### src/rtl/trng_pkg.sv
// trng_pkg: shared types and width helpers for the TRNG entropy harvester.
//   vn_state_t  - von Neumann debias stage state
//   cnt_w()     - prescaler counter width for a strobe period
//   bit_cnt_w() - collector bit-count width, able to hold the value W
package trng_pkg;

   typedef enum logic {VN_IDLE = 1'b0, VN_HAVE = 1'b1} vn_state_t;

   function automatic int cnt_w(input int div);
      return (div > 1) ? $clog2(div) : 1;
   endfunction

   function automatic int bit_cnt_w(input int w);
      return $clog2(w + 1);
   endfunction

endpackage

### src/rtl/trng_vn_debias.sv
// trng_vn_debias: one von Neumann debias stage. Raw samples are taken in
// pairs on strobe; a differing pair emits its first sample, an equal pair
// emits nothing.
// Ports:
//   clk, rst  - clock, asynchronous active-high reset
//   strobe    - sample the raw bit this cycle
//   raw       - raw (biased) entropy bit
//   clear     - synchronous return to VN_IDLE, suppresses output
//   bit_vld   - vn_bit is a debiased bit this cycle (combinational)
//   vn_bit    - debiased bit value
module trng_vn_debias
   import trng_pkg::*;
(
   input  logic clk,
   input  logic rst,
   input  logic strobe,
   input  logic raw,
   input  logic clear,
   output logic bit_vld,
   output logic vn_bit
);

   vn_state_t state;
   logic      first;

   always_ff @(posedge clk or posedge rst) begin
      if (rst) begin
         state <= VN_IDLE;
      end else if (clear) begin
         state <= VN_IDLE;
      end else if (strobe) begin
         state <= (state == VN_IDLE) ? VN_HAVE : VN_IDLE;
      end
   end

   // Sample holder is pure data; its value only matters once state is VN_HAVE.
   always_ff @(posedge clk) begin
      if (strobe && !clear && state == VN_IDLE)
         first <= raw;
   end

   assign bit_vld = strobe && !clear && (state == VN_HAVE) && (raw != first);
   assign vn_bit  = first;

endmodule

### src/rtl/trng_harvester.sv
// trng_harvester: multi-channel entropy harvester. Synchronises N_CH raw
// entropy bits, samples them every DIV clocks, XOR-combines the masked
// channels, debiases with a von Neumann stage and packs W-bit words onto a
// valid/ready output.
// Optional feature macro: TRNG_HEALTH_EN adds a repetition-count health test
// with a sticky health_fail alarm; without it health_fail is tied to 0.
// Ports:
//   clk, rst     - clock, asynchronous active-high reset
//   en           - harvester enable (0 discards the partial word)
//   ent_in       - raw entropy bits, asynchronous to clk
//   ch_mask      - 1 = channel contributes to the XOR
//   rnd_data     - output word, first collected bit at the MSB
//   rnd_valid    - rnd_data holds an unread word
//   rnd_ready    - consumer accepts the word
//   busy         - en && !health_fail
//   health_fail  - sticky health alarm
module trng_harvester
   import trng_pkg::*;
#(
   parameter int N_CH      = 4,
   parameter int W         = 8,
   parameter int DIV       = 4,
   parameter int RCT_LIMIT = 32
) (
   input  logic            clk,
   input  logic            rst,
   input  logic            en,
   input  logic [N_CH-1:0] ent_in,
   input  logic [N_CH-1:0] ch_mask,
   output logic [W-1:0]    rnd_data,
   output logic            rnd_valid,
   input  logic            rnd_ready,
   output logic            busy,
   output logic            health_fail
);

   localparam int CNT_W = cnt_w(DIV);
   localparam int BC_W  = bit_cnt_w(W);

   logic [N_CH-1:0]  sync_p0, sync_p1;
   logic [CNT_W-1:0] pre_cnt;
   logic             strobe, raw;
   logic [W-1:0]     sh;
   logic [BC_W-1:0]  bit_cnt;
   logic             full, can_xfer, stall, xfer;
   logic             vn_strobe, vn_clear, bit_vld, vn_bit;

   // Stage p0/p1: two-flop synchroniser for the asynchronous entropy inputs
   always_ff @(posedge clk or posedge rst) begin
      if (rst) begin
         sync_p0 <= '0;
         sync_p1 <= '0;
      end else begin
         sync_p0 <= ent_in;
         sync_p1 <= sync_p0;
      end
   end

   always_ff @(posedge clk or posedge rst) begin
      if (rst)
         pre_cnt <= '0;
      else if (!en)
         pre_cnt <= '0;
      else if (pre_cnt == CNT_W'(DIV - 1))
         pre_cnt <= '0;
      else
         pre_cnt <= pre_cnt + 1'b1;
   end

   assign strobe = en && (pre_cnt == CNT_W'(DIV - 1));
   assign raw    = ^(sync_p1 & ch_mask);

   // A full word that cannot move to the output freezes the whole bit path.
   assign full      = (bit_cnt == BC_W'(W));
   assign can_xfer  = !rnd_valid || rnd_ready;
   assign stall     = full && !can_xfer;
   assign vn_clear  = !en || health_fail;
   assign vn_strobe = strobe && !stall;
   assign xfer      = full && can_xfer && !vn_clear;

   trng_vn_debias u_vn (
      .clk     (clk),
      .rst     (rst),
      .strobe  (vn_strobe),
      .raw     (raw),
      .clear   (vn_clear),
      .bit_vld (bit_vld),
      .vn_bit  (vn_bit)
   );

   // Stage p2: collector; a bit arriving while the full word leaves starts the next word
   always_ff @(posedge clk or posedge rst) begin
      if (rst)
         bit_cnt <= '0;
      else if (vn_clear)
         bit_cnt <= '0;
      else if (xfer)
         bit_cnt <= bit_vld ? BC_W'(1) : '0;
      else if (bit_vld)
         bit_cnt <= bit_cnt + 1'b1;
   end

   always_ff @(posedge clk) begin
      if (health_fail)
         sh <= '0;
      else if (bit_vld)
         sh <= {sh[W-2:0], vn_bit};
   end

   // Output register: reload may coincide with acceptance, keeping rnd_valid high
   always_ff @(posedge clk or posedge rst) begin
      if (rst) begin
         rnd_data  <= '0;
         rnd_valid <= 1'b0;
      end else if (health_fail) begin
         rnd_data  <= '0;
         rnd_valid <= 1'b0;
      end else if (xfer) begin
         rnd_data  <= sh;
         rnd_valid <= 1'b1;
      end else if (rnd_ready) begin
         rnd_valid <= 1'b0;
      end
   end

`ifdef TRNG_HEALTH_EN
   localparam int RCT_W = $clog2(RCT_LIMIT + 1);

   logic [RCT_W-1:0] rct_cnt, rct_nxt;
   logic             rct_last, hf_q;

   // A zero count marks "no previous sample", so the first sample reloads to 1.
   always_comb begin
      rct_nxt = RCT_W'(1);
      if (rct_cnt != '0 && raw == rct_last)
         rct_nxt = (rct_cnt == RCT_W'(RCT_LIMIT)) ? rct_cnt : rct_cnt + 1'b1;
   end

   always_ff @(posedge clk or posedge rst) begin
      if (rst) begin
         rct_cnt  <= '0;
         rct_last <= 1'b0;
         hf_q     <= 1'b0;
      end else if (!en) begin
         rct_cnt <= '0;
      end else if (strobe && !hf_q) begin
         rct_cnt  <= rct_nxt;
         rct_last <= raw;
         if (rct_nxt == RCT_W'(RCT_LIMIT))
            hf_q <= 1'b1;
      end
   end

   assign health_fail = hf_q;
`else
   assign health_fail = 1'b0;
`endif

   assign busy = en && !health_fail;

endmodule

### config.mk
export PLATFORM = asap7
export DESIGN_NAME = trng_harvester
export DESIGN_NICKNAME = d
export VERILOG_FILES = /design/src/rtl/trng_pkg.sv /design/src/rtl/trng_vn_debias.sv /design/src/rtl/trng_harvester.sv
export SDC_FILE = /design/constraint.sdc
export NUM_CORES = 1
export LEC_CHECK = 0
export ABC_AREA = 0
export BUFFER_PORTS_ARGS = -buffer_cell BUFx2_ASAP7_75t_R
export CORE_MARGIN = 1
export CORE_UTILIZATION = 50
export CORNER = TC
export DETAILED_ROUTE_END_ITERATION = 6
export GPL_TIMING_DRIVEN = 0
export HOLD_SLACK_MARGIN = 10.0
export PLACE_DENSITY = 0.76
export REMOVE_ABC_BUFFERS = 1
export SYNTH_ARGS = -nofsm -noshare
export SYNTH_HDL_FRONTEND = slang
export SYNTH_SLANG_ARGS = --single-unit
### constraint.sdc
# times in ps, capacitances in fF
create_clock -name clk -period 370 [get_ports clk]
set_input_delay 18.5 -clock clk [delete_from_list [all_inputs] [get_ports clk]]
set_output_delay 18.5 -clock clk [all_outputs]
set_load 10 [all_outputs]
After elaboration in Yosys (flattened, before gate mapping)
Cells that the tools add are included.
{ "word_totals": {"reg_bits": 33, "inputBits": 12, "out_inout_bits": 11, "wordCells": 44} }
{ "classes": {"n_addsub": 2, "eq_ne": 5, "muxes": 11, "bitwise_logic": 2, "n_reduce_logical": 15} }
{ "op_table": {"columns": ["op", "count"], "rows": [
  ["$mux 4", 3],
  ["$logic_and 1x1->1", 9],
  ["$mux 1", 6],
  ["$add 4x1->4 const B", 1],
  ["$and 4x4->4", 1],
  ["$eq 4x4->1 const B", 1],
  ["$mux 2", 2],
  ["$reduce_xor 4->1", 1],
  ["$logic_not 1->1", 3],
  ["$ne 3x1->1 const B", 1],
  ["$add 2x1->2 const B", 1],
  ["$eq 2x2->1 const B", 1],
  ["$ne 2x1->1 const B", 1],
  ["$reduce_bool 2->1", 1],
  ["$logic_or 1x1->1", 1],
  ["$ne 1x1->1", 1],
  ["$not 1->1", 1]
]} }

Longest topological paths before layout
Gate-level depths: netlist of run 1.
{ "logic_depth": {"ltp_word": 12, "ltp_mapped": 8, "ltp_nobuf": 7} }

Hierarchy
Synthesis of run 1 repeated with hierarchy kept, for this count alone.
{ "unflattened": {"hier_cells": 140, "hier_area_um2": 20.995} }
{ "modules_own_cells": {"columns": ["module", "n_inst", "cells_each", "area_per_inst_um2", "seq_area_each_um2"], "rows": [
  ["trng_harvester", 1, 125, 19.202, 11.052],
  ["trng_vn_debias", 1, 15, 1.793, 0.671]
]} }

Worst setup path before layout of run 1
Ideal clock, no wire load.
{ "synth_path": {"path_kind": "reg-to-reg", "from": "register sync_p1[0]", "to": "register bit_cnt[3]", "setup_time_ps": 18.8, "arrival_ps": 244.1, "required_ps": 351.2, "setup_slack_ps": 107.1, "stages_incl_launch_ff": 9, "n_path_buf": 1, "period_less_slack_ps": 262.9, "path_cell_list": "DFFASRHQNx1 -> INVx2 -> AND2x4 -> XNOR2x1 -> XNOR2x1 -> XNOR2x1 -> BUFx6f -> AND3x1 -> OA21x2"} }
{ "synth_between": {"elab_chain_len": 5} }
{ "synth_rtl": {"columns": ["element", "line_no", "source"], "rows": [
  ["start, declared", "trng_harvester.sv:40", "logic [N_CH-1:0] sync_p0, sync_p1;"],
  ["start signal, assigned", "trng_harvester.sv:55", "sync_p1 <= sync_p0;"],
  ["$and 4x4->4", "trng_harvester.sv:71", "assign raw = ^(sync_p1 & ch_mask);"],
  ["$reduce_xor 4->1", "trng_harvester.sv:71", null],
  ["$ne 1x1->1", "trng_vn_debias.sv:42", "assign bit_vld = strobe && !clear && (state == VN_HAVE) && (raw != first);"],
  ["$logic_and 1x1->1", "trng_vn_debias.sv:42", null],
  ["$ne 3x1->1 (no source line)", null, null],
  ["end signal, assigned", "trng_harvester.sv:98", "bit_cnt <= bit_vld ? BC_W'(1) : '0;"],
  ["end signal, assigned", "trng_harvester.sv:100", "bit_cnt <= bit_cnt + 1'b1;"],
  ["end, declared", "trng_harvester.sv:44", "logic [BC_W-1:0] bit_cnt;"]
]} }
Every way passes these cells.
A chain may end at the register's enable or synchronous reset.

Worst setup path in the final report of run 1
{ "layout_path": {"from": "register sync_p1[3]", "to": "register bit_cnt[2]"} }
Same word-level chain as after synthesis.

==> summary.txt, run 1 <==
Run status
  – Status: complete, no violations

Pwr
  – Pwr Density: around 7500 nW/um^2
  – Combinational Power Share: 17.3%
  – Internal cell power: approximately 0.14 mW
  – VDD IR max: roughly 2.2 mV
  – Switching share of total power: 29.5%
  – Final total power: approximately 0.2 mW
  – Sequential power share: between 40 and 50%
  – Leakage Power: just over 20 nW
  – Clock power share: 36.5%
  – Net Switching: roughly 0.06 mW

CTS
  – CTS Buf Count: 5
  – H-tree depth: 2
  – CTS root buf: BUFx2
  – CTS Sinks: 33
  – CTS clock-pin slew for the worst setup and hold paths: between 30 and 40 ps
  – # Post-CTS Setup Buffers: 0
  – Worst skew pair latency: 50 ps
  – TritonCTS clock tree: built
  – CTS Buffer Depth: 2

Setup path
  – Critical path startpoint category: flip-flop
  – Reg2Reg Depth: 7
  – Crit path kind: flip-flop to flip-flop
  – Worst setup EP type: flip-flop
  – Reg2Reg Setup Slack: around 76 ps
  – Critical path fanouts, max: 13
  – Critical path data required time: ~400 ps
  – Reg-to-Reg Start: sync_p1[3]$_DFF_PP0_
  – Data arrival time of the worst path: 328 ps
  – Critical R2R Capture: bit_cnt[2]$_DFFE_PP0P_

STA
  – Tightest Pin Transition: just over 200 ps
  – Max transition margin: about 37%
  – Clk_skew: 4.22 ps
  – Hold Fails Final Rpt: 0
  – Unrepaired setup endpoints after global routing: false
  – Final setup violation count: 0
  – Setup TNS: 0 ps
  – Final worst-path cycle share: roughly four fifths
  – Min cycle time layout: about 290 ps
  – Slew Limit Fails: 0
  – Max Freq: 3400 MHz

Detailed routing
  – Average wire per standard cell: between 1 and 1.5 um
  – Vias post-DR: roughly 1300
  – Final wirelength: about 310 um
  – Antenna viol nets, final: 0
  – Drt drc: 0
  – DRT iter0 DRCs: 16
  – Post-DR vias/cell: between 5 and 6
  – DR pass1 iterations: 2

Die
  – Initial Util: about half
  – Die height: between 8 and 9 um
  – Die area: ~74 um^2
  – Die X: 8.58 um
  – Ports: 23
  – Rows: 24
  – Core area: 42.3 um^2

Placement
  – Detailed placement HPWL: between 200 and 250 um
  – Placer congestion estimate: approximately 0.48
  – Port Buffers: 21

Finish
  – Share of layout cells above drive strength 1: between 30% and 40%
  – Leading cell type in the layout, fill and taps excluded: BUFx2
  – Area grow syn2layout: 24.0%
  – Area taken by multi-input logic gates: ~8 um^2
  – Most frequent cells in the layout: 42 x BUFx2, 24 x DFFASRHQNx1, 24 x TIEHIx1
  – Register area: between 10 and 15 um^2
  – Fillers: 216
  – Final Net Count: 212
  – Ant diodes: 0

GRT
  – Vias in the first global route: 1330
  – Total global routing overflow: 0
  – Largest net degree at the start of global routing: 25
  – GRT Util Overall: ~5.7%
  – First-pass GRT wire length: roughly 540 um

Job
  – Maxcap violations: 0

Synth
  – Mapped Cells: ~140
  – Largest family of logic cells by synthesized area: simple AND/OR/NAND/NOR gates
  – Avg Synthesized Cell Area: 0.154 um^2
  – Compound-gate portion of the synthesized area: between 10% and 20%
  – Post-synthesis register bit count: 33
  – Xor-xnor portion of the synthesized cell area: approximately 4.7%
  – Register area share after synthesis: between 50% and 60%
  – Adder-cell area share of the yosys netlist: 0%
  – Simple-gate share of the synthesized area: a little under a fifth
  – Unique masters post-synth: 32
  – Syn Std Cell Area: between 20 and 25 um^2
  – Synth warn: 1

Min path
  – Hold Path Class: primary input to asynchronous set/reset pin
-- layout make-up --
type	instances	share of cell area, %
clock buffer	8	3.15
tie	25	4.07
inverter	25	4.34
timing repair buffer	36	9.77
multi-input combinational	74	29.8
sequential	33	43.6
tap	48	5.21
-- sequential cells by signal, indices dropped and copies added, names as in the netlist --
| name | cells |
|---|---|
| sync_p1 | 4 |
| bit_cnt | 4 |
| sh | 8 |
| rnd_valid | 1 |
| u_vn.state | 1 |
| sync_p0 | 4 |
| rnd_data | 8 |
| pre_cnt | 2 |
| u_vn.vn_bit | 1 |
-- worst max-delay path, stage by stage, from the launching register on --
cell and delay (ps):
DFFASRHQNx1 63, INVx2 10, AND2x4 20, XNOR2x1 22, XNOR2x1 34, XNOR2x1 56, AND5x1 51, AO21x1 17
-- cell families after synthesis --
| family | Yosys count |
|---|---|
| buffers and inverters | 32 |
| other | 2 |
| AOI/OAI and AO/OA | 27 |
| DFF | 33 |
| xor gates and xnor gates | 6 |
| and+or+nand+nor | 41 |
-- how the worst max path moves through the flow --
stage	from	to	slack, ps
after floorplan	sync_p1[0]$_DFF_PP0_	bit_cnt[2]$_DFFE_PP0P_	101
after global placement	sync_p1[2]$_DFF_PP0_	bit_cnt[2]$_DFFE_PP0P_	91
after detailed placement	sync_p1[3]$_DFF_PP0_	bit_cnt[2]$_DFFE_PP0P_	85
after CTS	sync_p1[3]$_DFF_PP0_	bit_cnt[2]$_DFFE_PP0P_	78
after global routing	sync_p1[3]$_DFF_PP0_	bit_cnt[2]$_DFFE_PP0P_	67
final	sync_p1[3]$_DFF_PP0_	bit_cnt[2]$_DFFE_PP0P_	76
-- power by group through the flow --
stage / clock [mW] / combinational (mW) / sequential (mW)
final: 0.0734 / 0.0348 / 0.0931
after global routing: 0.0763 / 0.0369 / 0.0932
after CTS: 0.0740 / 0.0349 / 0.0931
after detailed placement: 0 / 0.0322 / 0.0963
after global placement: 0 / 0.0315 / 0.0961
after floorplan: 0 / 0.0256 / 0.0960
-- per-stage QoR --
step | hold slack [ps] | std cells | util (%) | cell area (um^2) | setup slack, ps
after CTS | 12.7 | 249 | 63.5 | 26.9 | 77.5
after detailed placement | 24.0 | 226 | 58.9 | 24.9 | 84.7
final | 13.9 | 249 | 63.5 | 26.9 | 75.7
after global routing | 10.7 | 249 | 63.5 | 26.9 | 67.0
after global placement | 23.9 | 226 | 58.9 | 24.9 | 91.2
after floorplan | 8.12 | 157 | - | 22.0 | 101
-- routing by layer --
| layer | track usage [%] | vias to the layer above | wire (um) |
|---|---|---|---|
| M1 | - | 534 | - |
| M2 | 10.4 | 728 | 107 |
| M3 | 12.6 | 48 | 168 |
| M4 | 2.30 | 17 | 22 |
| M5 | 2.53 | 0 | 14 |
| M6 | 0 | 0 | 0 |
| M7 | 0 | - | 0 |
-- cell usage after synthesis, drive strengths merged --
library cell	n	area [um^2]
AND2	6	0.700
AND3	18	1.59
AND4	2	0.219
AND5	1	0.117
AO21	6	0.539
AOI21	15	1.75
AOI211	1	0.175
BUF	7	0.671
DFFASRHQN	24	9.10
DFFHQN	9	2.62
INV	25	1.17
NAND2	3	0.379
NOR2	4	0.350
OA21	4	0.408
OAI21	1	0.117
OR2	2	0.175
OR3	3	0.262
OR4	1	0.102
OR5	1	0.117
TIEHI	1	0.0437
TIELO	1	0.0437
XNOR2	5	0.860
XOR2	1	0.160
-- what timing repair did --
item                       in CTS  in global routing
hold buffers                   15                  0
resized for setup               0                  0
hold endpoints to repair        7                  0
setup endpoints to repair       0                  0
(Power assumes the default switching activity.)
==> run 2, diff against run 1 <==
--- a/config.mk
+++ b/config.mk
@@ -13,7 +13,7 @@
 export DETAILED_ROUTE_END_ITERATION = 6
 export GPL_TIMING_DRIVEN = 0
 export HOLD_SLACK_MARGIN = 10.0
-export PLACE_DENSITY = 0.76
+export PLACE_DENSITY = 0.79
 export REMOVE_ABC_BUFFERS = 1
 export SYNTH_ARGS = -nofsm -noshare
 export SYNTH_HDL_FRONTEND = slang
==> constraint.sdc (replaced) <==
# times in ps, capacitances in fF
create_clock -name clk -period 245 [get_ports clk]
set_input_delay 12.25 -clock clk [delete_from_list [all_inputs] [get_ports clk]]
set_output_delay 12.25 -clock clk [all_outputs]
set_load 10 [all_outputs]
==> run 2 against run 1 <==
Net effect:
- worst hold slack gained 5.6 ps
- the flow now finishes with violations (setup timing)
- non-clock buffer count grew 13
- routed wire length grew 3.2%
- flip-flop and latch count is the same
- critical path depth grew 1
- final area grew 4.9%
- sequential power grew 50%
- critical path type unchanged
- sequential share of layout area shrank 2.1 points
- setup slack lost 100 ps
==> summary.txt, run 2 (same netlist as run 1, synthesis figures left out) <==
Placement
  – Dpl cells: 226 (unchanged)
  – Detailed placement HPWL: 230 um (was 234 um)
  – Place WS: -44.8 ps (was 84.7 ps)
  – Dpl cell area: 24.9 um^2 (unchanged)
  – Port Buffers: 21 (unchanged)
  – Placer congestion estimate: 0.493 (was 0.477)

STA
  – Unrepaired setup endpoints after global routing: true (was false)
  – Fin worst setup slack: -26.4 ps (was 75.7 ps)
  – Min cycle time layout: 271 ps (was 294 ps)
  – Clk_skew: 4.45 ps (was 4.22 ps)
  – Max Freq: 3680 MHz (was 3400 MHz)
  – Final setup violation count: 11 (was 0)
  – Hold Worst Slack: 19.5 ps (was 13.9 ps)
  – Final worst-path cycle share: 111% (was 79.5%)
  – Setup TNS: -245 ps (was 0 ps)
  – Max transition margin: 38.2% (was 36.7%)
  – Hold Fails Final Rpt: 0 (unchanged)
  – Tightest Pin Transition: 198 ps (was 203 ps)
  – Slew Limit Fails: 0 (unchanged)

Detailed routing
  – Final wirelength: 322 um (was 312 um)
  – DR pass1 iterations: 3 (was 2)
  – Vias post-DR: 1363 (was 1327)
  – Drt drc: 0 (unchanged)
  – Post-DR vias/cell: 5.20 (was 5.33)
  – DRT iter0 DRCs: 28 (was 16)
  – Antenna viol nets, final: 0 (unchanged)
  – Average wire per standard cell: 1.23 um (was 1.25 um)

GRT
  – M2 usage: 10.7% (was 10.4%)
  – Total global routing overflow: 0 (unchanged)
  – GRT Util Overall: 5.89% (was 5.74%)
  – First-pass GRT wire length: 558 um (was 541 um)
  – GR Util M3: 12.6% (unchanged)
  – Busiest grt layer: M3 (unchanged)
  – M4 Usage GRT: 2.58% (was 2.30%)
  – Vias in the first global route: 1389 (was 1330)
  – Largest net degree at the start of global routing: 25 (unchanged)

Die
  – Die X: 8.58 um (unchanged)
  – Initial Util: 51.2% (unchanged)
  – Die area: 73.7 um^2 (unchanged)
  – Core area: 42.3 um^2 (unchanged)
  – Die height: 8.58 um (unchanged)
  – Rows: 24 (unchanged)
  – Ports: 23 (unchanged)

Setup path
  – Worst Setup EP: bit_cnt[2]$_DFFE_PP0P_ (unchanged)
  – Critical path startpoint category: flip-flop (unchanged)
  – Number of buffers and inverters on the critical path: 2 (was 1)
  – Data arrival time of the worst path: 318 ps (was 328 ps)
  – Reg-to-Reg Start: sync_p1[0]$_DFF_PP0_ (was sync_p1[3]$_DFF_PP0_)
  – CP startpoint: sync_p1[0]$_DFF_PP0_ (was sync_p1[3]$_DFF_PP0_)
  – Critical path fanouts, max: 3 (was 13)
  – Critical path data required time: 292 ps (was 403 ps)
  – Stages on the worst setup path: 8 (was 7)
  – Worst setup EP type: flip-flop (unchanged)
  – Reg2Reg Setup Slack: -26 ps (was 76 ps)
  – CP delay by family, top: XOR/XNOR gates (unchanged)
  – Crit path cell chain: INVx2 -> AND2x4 -> XNOR2x1 -> XNOR2x1 -> BUFx3 -> XNOR2x2 -> OR4x1 -> AO21x1 (was INVx2 -> AND2x4 -> XNOR2x1 -> XNOR2x1 -> XNOR2x1 -> AND5x1 -> AO21x1)
  – Reg2Reg Depth: 8 (was 7)
  – Critical R2R Capture: bit_cnt[2]$_DFFE_PP0P_ (unchanged)
  – Delay of the slowest critical-path stage: 66 ps (was 63 ps)
  – Crit path kind: flip-flop to flip-flop (unchanged)
  – Crit path max-delay cell type: DFFASRHQNx1 (unchanged)
  – Most common cell on crit path: XNOR2x1 (unchanged)

Min path
  – Hold Path Class: primary input to flip-flop (was primary input to asynchronous set/reset pin)
  – Hold Crit Start: en

Finish
  – Most frequent cells in the layout: 48 x BUFx2, 24 x DFFASRHQNx1, 24 x TIEHIx1 (was 42 x BUFx2, 24 x DFFASRHQNx1, 24 x TIEHIx1)
  – Final Net Count: 225 (was 212)
  – Final cell count without fillers: 262 (was 249)
  – Leading cell type in the layout, fill and taps excluded: BUFx2 (unchanged)
  – Largest registers: rnd_data: 8 flops, sh: 8 flops (unchanged)
  – Layout Utilization: 66.6% (was 63.5%)
  – Share of layout cells above drive strength 1: 39.3% (was 33.8%)
  – Area grow syn2layout: 30.1% (was 24.0%)
  – Ant diodes: 0 (unchanged)
  – Cell area after layout: 28.2 um^2 (was 26.9 um^2)

CTS
  – CTS Buffer Depth: 2 (unchanged)
  – TritonCTS clock tree: built (unchanged)
  – H-tree depth: 2 (unchanged)
  – CTS Buf Count: 5 (unchanged)
  – CTS root buf: BUFx2 (unchanged)
  – CTS Sinks: 33 (unchanged)
  – CTS clock-pin slew for the worst setup and hold paths: 31 ps (about the same)
  – Worst skew pair latency: 51 ps (was 50 ps)

Run status
  – Status: finished, violations left (was complete, no violations)
  – Violated checks: setup timing

Pwr
  – Final total power: 0.317 mW (was 0.201 mW)
  – VDD IR max: 3.32 mV (was 2.17 mV)
  – Leakage Power: 22.6 nW (was 20.4 nW)
  – Pwr Density: 11300 nW/um^2 (was 7490 nW/um^2)

Job
  – Maxcap violations: 0 (unchanged)
-- run 2: cell types whose count changed in the layout (fill, tap and decap cells not counted), sizes merged --
cell and delta:
BUF +13
-- run 2: how the worst min path moves through the flow --
stage	end	slack, ps	cells after the start
2_1_floorplan	sync_p0[0]$_DFF_PP0_	2	0
3_3_place_gp	sync_p0[3]$_DFF_PP0_	18	1
3_5_place_dp	sync_p0[0]$_DFF_PP0_	18	1
4_1_cts	bit_cnt[3]$_DFFE_PP0P_	17	3
5_1_grt	bit_cnt[3]$_DFFE_PP0P_	17	3
6_report	bit_cnt[3]$_DFFE_PP0P_	19	3
-- run 2: final cells by class --
type	instances	area (um^2)
Clock buffer	8	0.846
Multi-Input combinational cell	74	8.12
Inverter	25	1.17
Timing Repair Buffer	49	3.85
Fill cell	209	14.1
Tie cell	25	1.09
Tap cell	48	1.40
Sequential cell	33	11.7
-- run 2: where the power goes --
part | internal (mW) | switching (mW) | leakage [nW]
clock | 0.0587 | 0.0519 | 1.02
combinational | 0.0311 | 0.0354 | 15.4
sequential | 0.136 | 0.00434 | 6.20
total | 0.226 | 0.0917 | 22.6
-- run 2: routing by layer --
layer  share of wire [%]  wire, um
M7                     0         0
M6                     0         0
M5                   5.0        16
M4                   6.8        22
M3                    53       172
M2                    34       111
-- run 2: worst register-to-register path, stage delays in order, from the launching register on --
cell and delay [ps]:
DFFASRHQNx1 66, INVx2 12, AND2x4 20, XNOR2x1 23, XNOR2x1 28, BUFx3 23
XNOR2x2 36, OR4x1 38, AO21x1 22
-- run 2: what timing repair did --
action                     4_1_cts  5_1_grt
setup endpoints to repair       15       20
setup buffers                    3        4
hold endpoints to repair        29        0
pin swaps                        3       17
resized for setup                2        2
hold buffers                    21        0
==> run 3, diff against run 2 <==
--- a/config.mk
+++ b/config.mk
@@ -6,15 +6,16 @@
 export NUM_CORES = 1
 export LEC_CHECK = 0
 export ABC_AREA = 0
-export BUFFER_PORTS_ARGS = -buffer_cell BUFx2_ASAP7_75t_R
+export BUFFER_PORTS_ARGS = -buffer_cell BUFx4_ASAP7_75t_R
 export CORE_MARGIN = 1
 export CORE_UTILIZATION = 50
 export CORNER = TC
 export DETAILED_ROUTE_END_ITERATION = 6
 export GPL_TIMING_DRIVEN = 0
 export HOLD_SLACK_MARGIN = 10.0
-export PLACE_DENSITY = 0.79
+export PLACE_DENSITY = 0.78
 export REMOVE_ABC_BUFFERS = 1
 export SYNTH_ARGS = -nofsm -noshare
 export SYNTH_HDL_FRONTEND = slang
 export SYNTH_SLANG_ARGS = --single-unit
+export TNS_END_PERCENT = 30
==> run 3 against run 2 <==
Net effect:
- the run still ends with setup timing unresolved
- critical path depth down 1
- final cell count down 3.4%
- die area unchanged
- core utilization decreased by 0.28 points
- routed wire length up 0.93%
- clock skew up 1.2 ps
- fmax grew 0.36%
- via count is essentially flat
- combinational power grew 3%
==> summary.txt, run 3 (same netlist as run 1, synthesis figures left out) <==
Placement
  – Detailed placement HPWL: 238 um (was 230 um)
  – Placer congestion estimate: 0.479 (was 0.493)
  – Port Buffers: 21 (unchanged)
  – Place WS: -41.7 ps (was -44.8 ps)

STA
  – Tightest Pin Transition: 203 ps (was 198 ps)
  – Min cycle time layout: 270 ps (was 271 ps)
  – Unrepaired setup endpoints after global routing: true (unchanged)
  – Fin worst setup slack: -25.5 ps (was -26.4 ps)
  – Final worst-path cycle share: 110% (was 111%)
  – Slew Limit Fails: 0 (unchanged)
  – Clk_skew: 5.62 ps (was 4.45 ps)
  – Max transition margin: 36.6% (was 38.2%)
  – Max Freq: 3700 MHz (was 3680 MHz)
  – Setup TNS: -223 ps (was -245 ps)
  – Hold Fails Final Rpt: 0 (unchanged)
  – Final setup violation count: 12 (was 11)

Pwr
  – Pwr Density: 11500 nW/um^2 (was 11300 nW/um^2)
  – Leakage Power: 22.6 nW (about the same)
  – VDD IR max: 2.82 mV (was 3.32 mV)

CTS
  – Worst skew pair latency: 52 ps (was 51 ps)
  – TritonCTS clock tree: built (unchanged)
  – CTS Sinks: 33 (unchanged)
  – CTS root buf: BUFx2 (unchanged)
  – CTS Buf Count: 5 (unchanged)
  – CTS clock-pin slew for the worst setup and hold paths: 32 ps (was 31 ps)
  – CTS Buffer Depth: 2 (unchanged)
  – H-tree depth: 2 (unchanged)

GRT
  – GRT Util Overall: 5.97% (was 5.89%)
  – Largest net degree at the start of global routing: 25 (unchanged)
  – First-pass GRT wire length: 563 um (was 558 um)
  – Total global routing overflow: 0 (unchanged)
  – Vias in the first global route: 1355 (was 1389)

Setup path
  – Most common cell on crit path: XNOR2x1 (unchanged)
  – Stages on the worst setup path: 7 (was 8)
  – Number of buffers and inverters on the critical path: 1 (was 2)
  – Crit path kind: flip-flop to flip-flop (unchanged)
  – CP delay by family, top: XOR/XNOR gates (unchanged)
  – Crit path cell chain: INVx2 -> AND2x4 -> XNOR2x1 -> XNOR2x1 -> XNOR2x2 -> AND5x1 -> AO21x1 (was INVx2 -> AND2x4 -> XNOR2x1 -> XNOR2x1 -> BUFx3 -> XNOR2x2 -> OR4x1 -> AO21x1)
  – Crit path max-delay cell type: DFFASRHQNx1 (unchanged)
  – Data arrival time of the worst path: 307 ps (was 318 ps)
  – Critical path startpoint category: flip-flop (unchanged)
  – Delay of the slowest critical-path stage: 65 ps (was 66 ps)
  – Worst setup EP type: flip-flop (unchanged)
  – Critical path fanouts, max: 7 (was 3)
  – Critical path data required time: 281 ps (was 292 ps)
  – Reg2Reg Depth: 7 (was 8)

Run status
  – Status: finished, violations left (unchanged)
  – Violated checks: setup timing (unchanged)

Min path
  – Hold Path Class: primary input to flip-flop (unchanged)
  – Hold Crit Depth: 3 (unchanged)

Finish
  – Share of layout cells above drive strength 1: 36.1% (was 39.3%)
  – Fillers: 226 (was 209)
  – Most frequent cells in the layout: 24 x DFFASRHQNx1, 24 x TIEHIx1, 21 x BUFx2, 21 x BUFx4, 20 x INVx1 (was 48 x BUFx2, 24 x DFFASRHQNx1, 24 x TIEHIx1)
  – Ant diodes: 0 (unchanged)
  – Area grow syn2layout: 29.6% (was 30.1%)
  – Largest registers: rnd_data: 8 flops, sh: 8 flops (unchanged)
  – Final Net Count: 216 (was 225)

Detailed routing
  – Post-DR vias/cell: 5.38 (was 5.20)
  – Final wirelength: 325 um (was 322 um)
  – Vias post-DR: 1362 (was 1363)
  – Average wire per standard cell: 1.28 um (was 1.23 um)
  – Antenna viol nets, final: 0 (unchanged)
  – Drt drc: 0 (unchanged)
  – DR pass1 iterations: 2 (was 3)
  – DRT iter0 DRCs: 23 (was 28)

Die
  – Die height: 8.58 um (unchanged)
  – Die area: 73.7 um^2 (unchanged)
  – Ports: 23 (unchanged)
  – Die X: 8.58 um (unchanged)
  – Rows: 24 (unchanged)
  – Initial Util: 51.2% (unchanged)
  – Core area: 42.3 um^2 (unchanged)

Job
  – Maxcap violations: 0 (unchanged)
## run 3: worst reg2reg max path, delay by kind of cell (launching register included)
family	cells	stage delay [ps]
xor+xnor	3	100
compound gates	1	18
flops	1	65
simple gates	2	62
buf+inv	1	11
## run 3: where the power goes
group | internal (mW) | switching [mW]
logic | 0.0329 | 0.0357
clock network | 0.0587 | 0.0530
registers | 0.136 | 0.00571
total | 0.227 | 0.0944
## run 3: timing repair
action / in CTS / in global routing
gates resized for setup: 3 / 0
pin swaps: 9 / 6
hold buffers: 16 / 0
hold endpoints to repair: 15 / 0
setup endpoints to repair: 17 / 15
setup buffers: 1 / 1
cloned: 1 / 0
## run 3: worst paths after layout
| check | startpoint | to | slack [ps] |
|---|---|---|---|
| worst min-delay path | en | bit_cnt[3]$_DFFE_PP0P_ | 13 |
| worst max-delay path | sync_p1[0]$_DFF_PP0_ | bit_cnt[2]$_DFFE_PP0P_ | -25 |
| min in group asynchronous | rst | rnd_data[0]$_DFFE_PP0P_ | 15 |
| max in group asynchronous | rst | u_vn.state$_DFFE_PP0P_ | 195 |
| worst max register to register | sync_p1[0]$_DFF_PP0_ | bit_cnt[2]$_DFFE_PP0P_ | -25 |
| worst min register to register | sync_p0[1]$_DFF_PP0_ | sync_p1[1]$_DFF_PP0_ | 41 |
## run 3: cell type report
class                           instances  area (um^2)  area share (%)
Sequential cell                        33         11.7            41.7
Multi-Input combinational cell         75         8.30            29.5
Timing Repair Buffer                   39         3.54            12.6
Tap cell                               48         1.40            4.98
Inverter                               25         1.17            4.15
Tie cell                               25         1.09            3.89
Clock buffer                            8        0.860            3.06
## run 3: routing by layer
layer  vias up  track usage [%]  wire, um  part of all wire [%]
M7           -                0         0                     0
M1         545                -         -                     -
M4          18             2.52        21                   6.5
M6           0                0         0                     0
M2         738             11.6       113                    35
M5           0             2.82        14                   4.3
M3          61             12.3       175                    54
## run 3: through the flow
stage               cell area (um^2)  power (mW)  instances  util, %  hold WS, ps
finish                          28.1       0.322        253     66.3         13.1
global route                    28.1       0.331        253     66.3         10.0
CTS                             27.9       0.316        252     66.0         11.8
detailed placement              25.5       0.196        226     60.3         24.8
global placement                25.5       0.195        226     60.3         24.8
floorplan                       22.0       0.184        157        -         1.87
